**config.mk**
```make
export PLATFORM = asap7
export DESIGN_NAME = pattern_serial_loader_flat
export DESIGN_NICKNAME = d
export VERILOG_FILES = /design/src/rtl/pattern_serial_loader_if.sv /design/src/rtl/pattern_serial_loader.sv /design/src/flat_wrapper.sv
export SDC_FILE = /design/constraint.sdc
export NUM_CORES = 1
export LEC_CHECK = 0
export BUFFER_PORTS_ARGS = -buffer_cell BUFx2_ASAP7_75t_R
export CAP_MARGIN = 5
export CORE_ASPECT_RATIO = 1.1
export CORE_MARGIN = 1.5
export CORE_UTILIZATION = 30
export CORNER = TC
export CTS_CLUSTER_SIZE = 25
export DETAILED_ROUTE_END_ITERATION = 12
export GPL_TIMING_DRIVEN = 0
export PLACE_DENSITY = 0.58
export SLEW_MARGIN = 5
export SYNTH_ARGS = -nofsm -noshare
export SYNTH_HDL_FRONTEND = slang
export SYNTH_SLANG_ARGS = --single-unit
export TNS_END_PERCENT = 30
```
**constraint.sdc**
```tcl
# times in ps, capacitances in fF
create_clock -name clk -period 840 [get_ports clk]
set_input_delay 0 -clock clk [delete_from_list [all_inputs] [get_ports clk]]
set_output_delay 0 -clock clk [all_outputs]
set_load 1 [all_outputs]
```
**src/rtl/pattern_serial_loader_if.sv**
```systemverilog
// Host-side and serial-chain signals of the pattern buffer serial loader.
// The slave modport is the loader's view; master is the host/chain side.
interface pattern_serial_loader_if #(
  parameter int buffer_size  = 22,
  parameter int buffer_width = 8
);
  localparam int N = buffer_size * buffer_width;

  logic         start;
  logic         ready;
  logic [2:0]   addr_in;
  logic [N-1:0] data_in;
  logic         sclk;
  logic         sin;
  logic         ssel;
  logic [2:0]   saddr;
  logic         sout;
  logic         done;
  logic [N-1:0] rdata;

  modport slave (
    input  start, addr_in, data_in, sout,
    output ready, sclk, sin, ssel, saddr, done, rdata
  );

  modport master (
    output start, addr_in, data_in, sout,
    input  ready, sclk, sin, ssel, saddr, done, rdata
  );
endinterface

```
**src/rtl/pattern_serial_loader.sv**
```systemverilog
// Serial configuration master: shifts one buffer image out MSB first on sclk/sin.
// Define PATTERN_LOADER_READBACK_EN to capture the chain's sout return into rdata.
module pattern_serial_loader #(
  parameter int buffer_size  = 22,
  parameter int buffer_width = 8,
  parameter int clk_div      = 4
) (
  input  logic                     clk,
  input  logic                     rst_n,
  pattern_serial_loader_if.slave   bus
);
  localparam int N  = buffer_size * buffer_width;
  localparam int CW = $clog2(N + 1);
  localparam logic [7:0]    DIV_LAST = 8'(clk_div - 1);
  localparam logic [CW-1:0] BITS_N   = CW'(N);
  localparam logic [CW-1:0] BITS_ONE = CW'(1);

  typedef enum logic [2:0] {IDLE, SETUP, HIGH, LOW, HOLD, DONE} state_t;

  state_t        state;
  logic [7:0]    div_cnt;
  logic [CW-1:0] bit_cnt;
  logic [N-1:0]  shift_reg;
  logic          div_last;

  assign div_last = (div_cnt == DIV_LAST);

`ifdef PATTERN_LOADER_READBACK_EN
  logic [N-1:0] rb_reg;
`else
  assign bus.rdata = '0;
`endif

  // Every phase lasts clk_div cycles; sin only moves on the edge that drops sclk.
  always_ff @(posedge clk or negedge rst_n) begin
    if (!rst_n) begin
      state     <= IDLE;
      div_cnt   <= '0;
      bit_cnt   <= '0;
      shift_reg <= '0;
      bus.ready <= 1'b1;
      bus.sclk  <= 1'b0;
      bus.sin   <= 1'b0;
      bus.ssel  <= 1'b0;
      bus.saddr <= '0;
      bus.done  <= 1'b0;
`ifdef PATTERN_LOADER_READBACK_EN
      rb_reg    <= '0;
      bus.rdata <= '0;
`endif
    end else begin
      bus.done <= 1'b0;
      case (state)
        IDLE: begin
          if (bus.start) begin
            shift_reg <= bus.data_in;
            bus.saddr <= bus.addr_in;
            bit_cnt   <= BITS_N;
            div_cnt   <= '0;
            bus.ready <= 1'b0;
            bus.ssel  <= 1'b1;
            bus.sin   <= bus.data_in[N-1];
            state     <= SETUP;
          end
        end
        SETUP, LOW: begin
          if (div_last) begin
            div_cnt  <= '0;
            bus.sclk <= 1'b1;
            state    <= HIGH;
          end else begin
            div_cnt <= div_cnt + 8'd1;
          end
        end
        HIGH: begin
          if (div_last) begin
            div_cnt  <= '0;
            bus.sclk <= 1'b0;
            bit_cnt  <= bit_cnt - BITS_ONE;
`ifdef PATTERN_LOADER_READBACK_EN
            rb_reg   <= {rb_reg[N-2:0], bus.sout};
`endif
            if (bit_cnt == BITS_ONE) begin
              state <= HOLD;
            end else begin
              shift_reg <= {shift_reg[N-2:0], 1'b0};
              bus.sin   <= shift_reg[N-2];
              state     <= LOW;
            end
          end else begin
            div_cnt <= div_cnt + 8'd1;
          end
        end
        HOLD: begin
          if (div_last) begin
            div_cnt   <= '0;
            bus.ssel  <= 1'b0;
            bus.sin   <= 1'b0;
            bus.done  <= 1'b1;
`ifdef PATTERN_LOADER_READBACK_EN
            bus.rdata <= rb_reg;
`endif
            state     <= DONE;
          end else begin
            div_cnt <= div_cnt + 8'd1;
          end
        end
        DONE: begin
          bus.ready <= 1'b1;
          state     <= IDLE;
        end
        default: state <= IDLE;
      endcase
    end
  end
endmodule

```
**src/flat_wrapper.sv**
```systemverilog
// flat-port wrapper written by rule: the top's interface ports become plain ports
module pattern_serial_loader_flat 
#(
  parameter int buffer_size  = 22,
  parameter int buffer_width = 8,
  parameter int clk_div      = 4
)
  (clk, rst_n, bus_start, bus_addr_in, bus_data_in, bus_sout, bus_ready, bus_sclk, bus_sin, bus_ssel, bus_saddr, bus_done, bus_rdata);
  pattern_serial_loader_if #(.buffer_size(buffer_size), .buffer_width(buffer_width)) bus_i ();
  input  logic clk;
  input  logic rst_n;
  input wire logic [$bits(bus_i.start)-1:0] bus_start;
  input wire logic [$bits(bus_i.addr_in)-1:0] bus_addr_in;
  input wire logic [$bits(bus_i.data_in)-1:0] bus_data_in;
  input wire logic [$bits(bus_i.sout)-1:0] bus_sout;
  output wire logic [$bits(bus_i.ready)-1:0] bus_ready;
  output wire logic [$bits(bus_i.sclk)-1:0] bus_sclk;
  output wire logic [$bits(bus_i.sin)-1:0] bus_sin;
  output wire logic [$bits(bus_i.ssel)-1:0] bus_ssel;
  output wire logic [$bits(bus_i.saddr)-1:0] bus_saddr;
  output wire logic [$bits(bus_i.done)-1:0] bus_done;
  output wire logic [$bits(bus_i.rdata)-1:0] bus_rdata;
  assign bus_i.start = bus_start;
  assign bus_i.addr_in = bus_addr_in;
  assign bus_i.data_in = bus_data_in;
  assign bus_i.sout = bus_sout;
  assign bus_ready = bus_i.ready;
  assign bus_sclk = bus_i.sclk;
  assign bus_sin = bus_i.sin;
  assign bus_ssel = bus_i.ssel;
  assign bus_saddr = bus_i.saddr;
  assign bus_done = bus_i.done;
  assign bus_rdata = bus_i.rdata;
  pattern_serial_loader #(.buffer_size(buffer_size), .buffer_width(buffer_width), .clk_div(clk_div)) u_core (.clk(clk), .rst_n(rst_n), .bus(bus_i));
endmodule
```
==> run summary, run 1 <==
Clock Latency Late Sink -> 83 ps
First-pass GRT wire length -> 6.69 mm
Max FFs per register -> 175
FF+latch area -> 76.6 um^2
TritonCTS clock tree -> done
Compound-gate portion of the synthesized area -> 0.270
Total clock sinks -> 202
Setup violators final -> 0
Yosys top cell by area -> DFFASRHQNx1
Top-count cell post-synth -> BUFx2
Crit-path cells -> BUFx6f, INVx2, OR3x1, BUFx3, BUFx2, BUFx2, NAND2x1, BUFx2, OA211x2, AOI21x1
WL M3 -> 2.18 mm
Row count -> 91
Setup crit start kind -> flip-flop
Achievable frequency -> 2.73 GHz
Dpl ws -> 487 ps
Via count -> 14400
Maximum VDD drop -> 1.74 mV
Main synth FF type -> DFFASRHQNx1
# DRC -> 0
Worst Reg-to-Reg Cells -> 10
Final hold vios -> 0
Largest family of logic cells by synthesized area -> compound AO/OA/AOI/OAI gates
Share of layout cells above drive strength 1 -> 0.547
Leak -> 0.207 uW
Hold depth -> 6
Slew margin rel. -> 0.501
Initial Util -> 0.303
Mapped Area -> 167 um^2
Area occupied by multi-input gates -> 67.0 um^2
Post-CTS sizing -> 0
Distinct cell type count after synthesis -> 34
# nets final -> 2430
M2 wire length -> 1.65 mm
Gr ovfl total -> 0
RR Endpoint -> u_core.shift_reg[127]$_DFFE_PN0P_
CP Class -> flip-flop to flip-flop
Most common cell on crit path -> BUFx2
DIE AREA -> 706 um^2
Simple-gate area share of the yosys netlist -> 0.125
DRT antenna net count -> 0
Vert. Die Dim -> 27.7 um
Reg2Reg Setup Slack -> 473 ps
Dpl hpwl -> 3.12 mm
Drt first pass iters -> 5
Avg Inst Size Synth -> 0.150 um^2
Final weighted congestion in routability-driven placement -> 0.548
DIE WIDTH -> 25.5 um
Slowest cell on the critical path -> DFFASRHQNx1
Total Routed Length -> 4.49 mm
Core area -> 551 um^2
Port buffer count -> 188
Reg2reg start -> u_core.state[2]$_DFFE_PN0P_
Root Driver -> BUFx8
RSZ-0062 raised after global routing -> false
Final WS setup -> 473 ps
Top post-synthesis cells by count -> BUFx2 (229), DFFASRHQNx1 (202), NAND2x1 (185)
Worst-margin pin slew -> 160 ps
Io pins -> 367
Asr flop ratio synth -> 1.00
Cts bufs inserted -> 14
Largest cells by area after synthesis -> DFFASRHQNx1 (46%), AOI21x1 (12%), OA211x2 (12%), BUFx2 (10%), NAND2x1 (9.7%)
PD cells -> 6020 nW/um^2
Xor and xnor area share after synthesis -> 0.00674
Hold EP -> u_core.state[0]$_DFFE_PN0P_
Vias/cell -> 5.89
Mapped Cells -> 1112
Hold WC Path Type -> input pin to flip-flop
Routed len/inst -> 1.84 um
Iter 0 DRT Violations -> 298
Top cell type's share of synthesized area -> 0.460
Vias in the first global route -> 13100
Max-cap violations -> 0
Worst Setup End Kind -> flip-flop
Final period util -> 0.437
Area share of fa/ha/maj cells after synthesis -> 0
Yosys reg bits -> 202
Worst Skew -> 7.44 ps
Synth warnings -> 1
CP required -> 900 ps
Crit path largest cell delay -> 60 ps
Setup TNS Final -> 0 ps
Final min period -> 367 ps
Sequential element share of the synthesized area -> 0.460
Clock-pin slew on the worst setup and hold paths -> 15 ps
Slew Limit Fails -> 0
Critical Path Fanout Max -> 10
Largest net degree at the start of global routing -> 70
Critical Path AT -> 426 ps
Area delta synth->final -> 49.4%
WL M4 -> 402 um
Ant. Diodes -> 0
Outcome -> finished, final reports clean
Fill cells -> 2723
GR Util All Layers -> 0.0718
H-tree levels -> 1
Clock Tree Buf Depth -> 3
HP Start -> bus_start
## cells in the final DEF, fill, tap and decap left out, types with 4 or more instances in the layout
| cell | count |
|---|---|
| NAND2x1 | 185 |
| OAI21x1 | 5 |
| BUFx2 | 970 |
| XNOR2x2 | 6 |
| BUFx12f | 12 |
| BUFx16f | 12 |
| AND2x2 | 8 |
| BUFx6f | 10 |
| DFFASRHQNx1 | 202 |
| AND3x1 | 15 |
| INVx3 | 4 |
| INVx1 | 18 |
| BUFx3 | 9 |
| OA211x2 | 175 |
| TIELOx1 | 176 |
| AND4x1 | 7 |
| AOI21x1 | 178 |
| AO21x1 | 15 |
| TIEHIx1 | 202 |
| OA21x2 | 11 |
## final cells by class
cell class / count / area share
Tap cell: 182 / 0.0213
Buffer: 260 / 0.0886
Sequential cell: 202 / 0.307
Tie cell: 378 / 0.0664
Timing Repair Buffer: 743 / 0.222
Multi-Input combinational cell: 628 / 0.269
Inverter: 20 / 0.00363
Clock inverter: 5 / 0.00152
Clock buffer: 19 / 0.0198
## worst max-delay path: cells and delay by family, from the launching register on
family,cells,cell delay [ps]
AND/OR/NAND/NOR,2,32
AO/OA/AOI/OAI,2,53
buffers and inverters,6,187
flip-flops,1,60
## through the flow
step           area (um^2)  hold WS [ps]  cells  utilization  power [uW]
2_1_floorplan          183         -26.7   1488            -        1050
3_3_place_gp           202          27.2   1858        0.367        1150
3_5_place_dp           203         -9.15   1861        0.370        1150
4_1_cts                236         -41.5   2264        0.429        1470
5_1_grt                249          3.07   2437        0.452        1560
6_report               249          3.04   2437        0.452        1500
## repair_timing
action / 4_1_cts / 5_1_grt
hold endpoints to repair: 392 / 68
hold buffers: 379 / 173
setup buffers: 0 / 0
## logic make-up (layout without fill, tap and decap cells)
kind of cell	count (synthesis)	count (layout)
buf+inv	280	1047
xor+xnor	7	7
simple gates	231	231
compound gates	390	390
other cells	2	378
flops	202	202
## layer usage
metal / up-vias / track usage / share of wire
M7: - / 0 / 0
M6: 0 / 0 / 0
M5: 0 / 0.0240 / 0.057
M4: 220 / 0.0201 / 0.090
M3: 797 / 0.146 / 0.49
M2: 7762 / 0.160 / 0.37
M1: 5579 / - / -
## worst max-delay path by stage
stage / startpoint / to / slack, ps / cells past startpoint
floorplan: u_core.div_cnt[2]$_DFFE_PN0P_ / u_core.shift_reg[10]$_DFFE_PN0P_ / 528 / 8
global placement: rst_n / u_core.bus.ready$_DFFE_PN1P_ / 293 / 1
detailed placement: u_core.state[2]$_DFFE_PN0P_ / u_core.shift_reg[32]$_DFFE_PN0P_ / 487 / 9
CTS: u_core.state[2]$_DFFE_PN0P_ / u_core.shift_reg[36]$_DFFE_PN0P_ / 469 / 10
global route: u_core.state[2]$_DFFE_PN0P_ / u_core.shift_reg[30]$_DFFE_PN0P_ / 454 / 10
finish: u_core.state[2]$_DFFE_PN0P_ / u_core.shift_reg[127]$_DFFE_PN0P_ / 473 / 10
## where the power goes
part           internal, uW  switching (uW)
clock                   125             107
sequential              489             101
combinational           330             346
total                   943             555
Power figures use the tool's default switching activity.
==> inputs of run 2 (changes only) <==
Settings changed: ABC_AREA from default to 1, PLACE_DENSITY 0.58 to 0.59.
Clock period 840 ps to 320 ps, I/O delays scaled along.
==> run 2 against run 1 <==
Sequential cell count did not move. Via count rose by 12%. Cell area rose by 14%. Clock-buffer cell count did not move. Clock skew rose by 0.78 ps. Largest power group unchanged.
==> run summary, run 2 <==
Final min period -> 313 ps
M2 wire length -> 1.98 mm
Hold depth -> 7
Max FFs per register -> 175
Worst Setup End Kind -> flip-flop
Outcome -> finished, final reports clean
Largest cells by area after synthesis -> DFFASRHQNx1 (39%), NAND3x1 (14%), OAI21x1 (11%), AOI21x1 (11%), BUFx2 (8.9%)
Most common cell after layout, fill and taps aside -> BUFx2
Area occupied by multi-input gates -> 97.6 um^2
Cts bufs inserted -> 15
Comb pwr share -> 0.484
Setup TNS Final -> 0 ps
Top cell type's share of synthesized area -> 0.388
TritonCTS clock tree -> done
Fill cells -> 3011
GR Util All Layers -> 0.0724
Setup crit start kind -> flip-flop
Achievable frequency -> 3.19 GHz
Cell count after placement -> 2109
Root Driver -> BUFx8
Total Routed Length -> 5.17 mm
Synth warnings -> 1
DIE AREA -> 820 um^2
Area delta synth->final -> 43.8%
Commonest non-fill, non-tap cells in the layout -> BUFx2 (947), DFFASRHQNx1 (202), TIEHIx1 (202), NOR2x1 (196), OAI21x1 (192)
Slew margin rel. -> 0.534
Initial Util -> 0.302
Cell area after layout -> 284 um^2
Switching Share -> 0.434
DRT antenna net count -> 0
Share of layout cells above drive strength 1 -> 0.433
Vias/cell -> 5.96
Core area -> 652 um^2
Vias in the first global route -> 15300
Clock Latency Late Sink -> 86 ps
Ant. Diodes -> 0
Final period util -> 0.980
Worst Skew -> 8.22 ps
Worst hold slack -> 0.999 ps
DIE WIDTH -> 27.4 um
Gr ovfl total -> 0
Slew Limit Fails -> 0
Io pins -> 367
H-tree levels -> 1
CP required -> 380 ps
Top-count cell post-synth -> BUFx2
Final hold vios -> 0
Worst-margin pin slew -> 149 ps
Post-Layout Cell Count -> 2692
Asr flop ratio synth -> 1.00
# DRC -> 0
Via count -> 16000
Total clock sinks -> 202
Row count -> 99
Vert. Die Dim -> 29.9 um
Clock power frac -> 0.148
PD cells -> 15300 nW/um^2
Critical Path AT -> 374 ps
CP Class -> flip-flop to flip-flop
Port buffer count -> 189
WL M4 -> 412 um
Clock Tree Buf Depth -> 3
Iter 0 DRT Violations -> 241
Leak -> 0.215 uW
Drt first pass iters -> 4
First-pass GRT wire length -> 7.93 mm
Distinct cell type count after synthesis -> 25
Internal power -> 2460 uW
Yosys top cell by area -> DFFASRHQNx1
Setup violators final -> 0
RSZ-0062 raised after global routing -> true
Yosys reg bits -> 202
# nets final -> 2669
Mapped Area -> 197 um^2
Sequential element share of the synthesized area -> 0.388
Max-cap violations -> 0
Hold WC Path Type -> input pin to flip-flop
Sequential share of power -> 0.368
Psw -> 1890 uW
Main synth FF type -> DFFASRHQNx1
Worst Reg-to-Reg Cells -> 8
FF+latch area -> 76.6 um^2
Mapped Cells -> 1344
Avg Inst Size Synth -> 0.147 um^2
Total power draw -> 4340 uW
Largest net degree at the start of global routing -> 72
Maximum VDD drop -> 4.29 mV
Clock-pin slew on the worst setup and hold paths -> 15 ps
Routed len/inst -> 1.92 um
Dpl hpwl -> 3.53 mm
Placed inst area -> 234 um^2
WL M3 -> 2.58 mm
Top post-synthesis cells by count -> BUFx2 (241), DFFASRHQNx1 (202), NOR2x1 (198)
Critical Path Fanout Max -> 10
Final weighted congestion in routability-driven placement -> 0.555
## run 2: cell count changes in the layout (fill, tap and decap cells not counted), moves of 11 or more
cell | before | now
NOR2x1 | 3 | 196
OAI21x1 | 5 | 192
NAND3x1 | 2 | 177
OA211x2 | 175 | 0
NAND2x1 | 185 | 30
BUFx3 | 9 | 34
BUFx2 | 970 | 947
BUFx4f | 1 | 13
BUFx6f | 10 | 22
INVx1 | 18 | 29
## run 2: final cells by class
| type | count | share of cell area |
|---|---|---|
| Multi-Input combinational cell | 831 | 0.344 |
| Sequential cell | 202 | 0.270 |
| Clock inverter | 6 | 0.00303 |
| Inverter | 32 | 0.00509 |
| Tap cell | 198 | 0.0204 |
| Timing Repair Buffer | 749 | 0.198 |
| Tie cell | 378 | 0.0583 |
| Buffer | 277 | 0.0838 |
| Clock buffer | 19 | 0.0176 |
## run 2: cells by family (layout without fill, tap and decap cells)
group,after synthesis,after routing,share of synthesized area
buf+inv,309,1083,0.118
other cells,2,378,0.000444
compound gates,396,396,0.232
flops,202,202,0.388
simple gates,432,432,0.259
xor+xnor,3,3,0.00244
## run 2: power groups by stage
stage	Sequential, uW	Clock [uW]	Combinational (uW)
2_1_floorplan	1590	0	1620
3_3_place_gp	1630	0	1850
3_5_place_dp	1630	0	1870
4_1_cts	1600	657	2030
5_1_grt	1620	682	2230
6_report	1600	641	2100
## run 2: worst max-delay path: stages, from the launching register on
cell and delay, ps:
DFFASRHQNx1 71, NAND2x2 29, NOR2x2 24, BUFx6f 23, NAND3x2 20, BUFx3 39, BUFx3 44, NAND3x1 18
OAI21x1 11
## run 2: what timing repair did
item / in CTS / in global routing
pin swaps: 3 / 5
setup buffers: 11 / 7
hold endpoints to repair: 325 / 107
endpoints found under the setup margin: 177 / 132
gates cloned: 0 / 3
hold buffers: 430 / 107
## run 2: routing by layer
metal,share of wire,global-route usage
M6,0,0
M5,0.038,0.0176
M4,0.080,0.0190
M7,0,0
M3,0.50,0.150
M2,0.38,0.166
## run 2: worst paths after layout
path	startpoint	end	slack [ps]
min in group asynchronous	rst_n	u_core.shift_reg[102]$_DFFE_PN0P_	7
hold reg to reg	u_core.bus.ssel$_DFFE_PN0P_	u_core.bus.ssel$_DFFE_PN0P_	58
max in group asynchronous	rst_n	u_core.shift_reg[121]$_DFFE_PN0P_	187
hold / removal	bus_data_in[1]	u_core.shift_reg[1]$_DFFE_PN0P_	1
setup reg to reg	u_core.state[2]$_DFFE_PN0P_	u_core.shift_reg[69]$_DFFE_PN0P_	7
setup / recovery	u_core.state[2]$_DFFE_PN0P_	u_core.shift_reg[69]$_DFFE_PN0P_	7
## run 2: stage by stage
| step | setup slack [ps] | util |
|---|---|---|
| 2_1_floorplan | 10.7 | - |
| 3_3_place_gp | -254 | 0.357 |
| 3_5_place_dp | -51.2 | 0.359 |
| 4_1_cts | 3.33 | 0.419 |
| 6_report | 6.50 | 0.435 |
| 5_1_grt | -3.24 | 0.435 |
==> inputs of run 3 (changes only) <==
Settings changed: MAX_ROUTING_LAYER from default to M5.
==> run 3 against run 2 <==
Total power is 0.13% higher. Clock power hardly changed. Final cell count hardly changed. Global-route usage is 2.2 points higher. Maximum frequency is 0.87% lower. Register-to-register slack worse by 3 ps. Non-clock buffer count is 1 lower. Critical endpoint is now u_core.shift_reg[78]$_DFFE_PN0P_. Largest power group unchanged.
==> run summary, run 3 (synthesis gave the netlist of run 2 again) <==
RR Endpoint -> u_core.shift_reg[78]$_DFFE_PN0P_
Area delta synth->final -> 43.8%
Crit path largest cell delay -> 72 ps
Area occupied by multi-input gates -> 97.6 um^2
CP required -> 380 ps
Clock-pin slew on the worst setup and hold paths -> 16 ps
Achievable frequency -> 3.16 GHz
FF+latch area -> 76.6 um^2
Most common cell on crit path -> BUFx3
DIE AREA -> 820 um^2
Gr ovfl total -> 0
Critical Path AT -> 376 ps
Outcome -> finished, final reports clean
CP Class -> flip-flop to flip-flop
Worst Setup End Kind -> flip-flop
Clock Tree Buf Depth -> 3
Most common cell after layout, fill and taps aside -> BUFx2
Worst Reg-to-Reg Cells -> 8
WL M4 -> 376 um
GR Util All Layers -> 0.0943
Hold depth -> 7
Buf/Inv on CP -> 3
Cell area after layout -> 284 um^2
Max-cap violations -> 0
Core area -> 652 um^2
Reg2Reg Setup Slack -> 4 ps
Slew margin rel. -> 0.526
Worst Skew -> 8.47 ps
Iter 0 DRT Violations -> 266
Setup TNS Final -> 0 ps
Vias/cell -> 5.92
DRT antenna net count -> 0
Cell count after placement -> 2109
Drt first pass iters -> 4
Slowest cell on the critical path -> DFFASRHQNx1
Port buffer count -> 189
Final period util -> 0.988
Reg2reg start -> u_core.state[2]$_DFFE_PN0P_
Total power draw -> 4350 uW
Maximum VDD drop -> 4.28 mV
Dpl ws -> -51.3 ps
Total clock sinks -> 202
Largest net degree at the start of global routing -> 72
Row count -> 99
# nets final -> 2668
Vert. Die Dim -> 29.9 um
Hold WC Path Type -> input pin to flip-flop
Total Routed Length -> 5.16 mm
M2 wire length -> 2.02 mm
Root Driver -> BUFx8
# DRC -> 0
Setup violators final -> 0
Vias in the first global route -> 15300
Initial Util -> 0.302
Cts bufs inserted -> 15
Clock Latency Late Sink -> 85 ps
HP Start -> bus_data_in[118]
Leak -> 0.215 uW
DIE WIDTH -> 27.4 um
Ant. Diodes -> 0
Dpl hpwl -> 3.53 mm
Slew Limit Fails -> 0
Io pins -> 367
CP delay by family, top -> buffers and inverters
Setup crit start kind -> flip-flop
Share of layout cells above drive strength 1 -> 0.433
Final min period -> 316 ps
Commonest non-fill, non-tap cells in the layout -> BUFx2 (945), DFFASRHQNx1 (202), TIEHIx1 (202), NOR2x1 (196), OAI21x1 (192)
Final WS setup -> 3.75 ps
WL M3 -> 2.55 mm
Final weighted congestion in routability-driven placement -> 0.602
Hold EP -> u_core.shift_reg[118]$_DFFE_PN0P_
Placed inst area -> 234 um^2
Max FFs per register -> 175
Critical Path Fanout Max -> 10
H-tree levels -> 1
RSZ-0062 raised after global routing -> true
TritonCTS clock tree -> done
Via count -> 15900
Post-Layout Cell Count -> 2691
Final hold vios -> 0
Crit-path cells -> NAND2x2, NOR2x2, BUFx6f, NAND3x2, BUFx3, BUFx3, NAND3x1, OAI21x1
PD cells -> 15300 nW/um^2
Fill cells -> 3015
First-pass GRT wire length -> 7.93 mm
Worst-margin pin slew -> 152 ps
Routed len/inst -> 1.92 um
==> run 3: cell count changes in the layout (fill, tap and decap cells not counted) <==
| cell | change |
|---|---|
| BUFx4f | -1 |
| BUFx6f | +1 |
| BUFx2 | -2 |
| BUFx3 | +1 |
==> run 3: power by group <==
part / total (uW) / internal, uW / switching (uW)
Combinational: 2110 / 861 / 1250
Clock: 642 / 338 / 304
Sequential: 1600 / 1260 / 340
Total: 4350 / 2460 / 1890
==> run 3: final cells by class <==
| cell class | count | share of cell area |
|---|---|---|
| inverters | 32 | 0.00509 |
| clock buffers | 19 | 0.0176 |
| clock inverters | 6 | 0.00303 |
| well taps | 198 | 0.0204 |
| multi-input cells | 831 | 0.344 |
| repair buffers | 748 | 0.197 |
| flip-flops and latches | 202 | 0.270 |
| plain buffers | 277 | 0.0839 |
| tie cells | 378 | 0.0583 |
==> run 3: routing by layer <==
layer / GRT usage / share of wire / up-vias
M4: 0.0173 / 0.073 / 195
M5: 0.0201 / 0.042 / 0
M1: - / - / 6221
M7: - / 0 / -
M2: 0.167 / 0.39 / 8737
M6: - / 0 / 0
M3: 0.148 / 0.49 / 784
==> run 3: worst min-delay path, cell delays in order <==
cell and delay (ps):
BUFx2 15, BUFx2 17, BUFx2 17, NOR2x1 10, AOI21x1 9, NAND3x1 17
OAI21x1 10
==> run 3: worst max path at each step <==
stage	start	end	slack (ps)	cells past startpoint
2_1_floorplan	u_core.state[2]$_DFFE_PN0P_	u_core.shift_reg[87]$_DFFE_PN0P_	11	7
3_3_place_gp	rst_n	u_core.bus.ready$_DFFE_PN1P_	-254	1
3_5_place_dp	u_core.state[2]$_DFFE_PN0P_	u_core.shift_reg[52]$_DFFE_PN0P_	-51	7
4_1_cts	u_core.state[2]$_DFFE_PN0P_	u_core.shift_reg[114]$_DFFE_PN0P_	3	9
5_1_grt	u_core.state[2]$_DFFE_PN0P_	u_core.shift_reg[76]$_DFFE_PN0P_	-6	8
6_report	u_core.state[2]$_DFFE_PN0P_	u_core.shift_reg[78]$_DFFE_PN0P_	4	8
==> run 3: per-stage QoR <==
step | hold slack (ps) | util
floorplan | -26.7 | -
global placement | 37.1 | 0.357
detailed placement | 10.4 | 0.359
CTS | -5.89 | 0.419
global route | 0.0222 | 0.435
finish | 0.846 | 0.435
==> run 3: repair_timing <==
item / CTS / global route
cloned: 0 / 3
endpoints found under the hold margin: 325 / 105
pin swaps: 3 / 4
endpoints found under the setup margin: 177 / 132
setup buffers: 11 / 8
hold buffers: 430 / 105
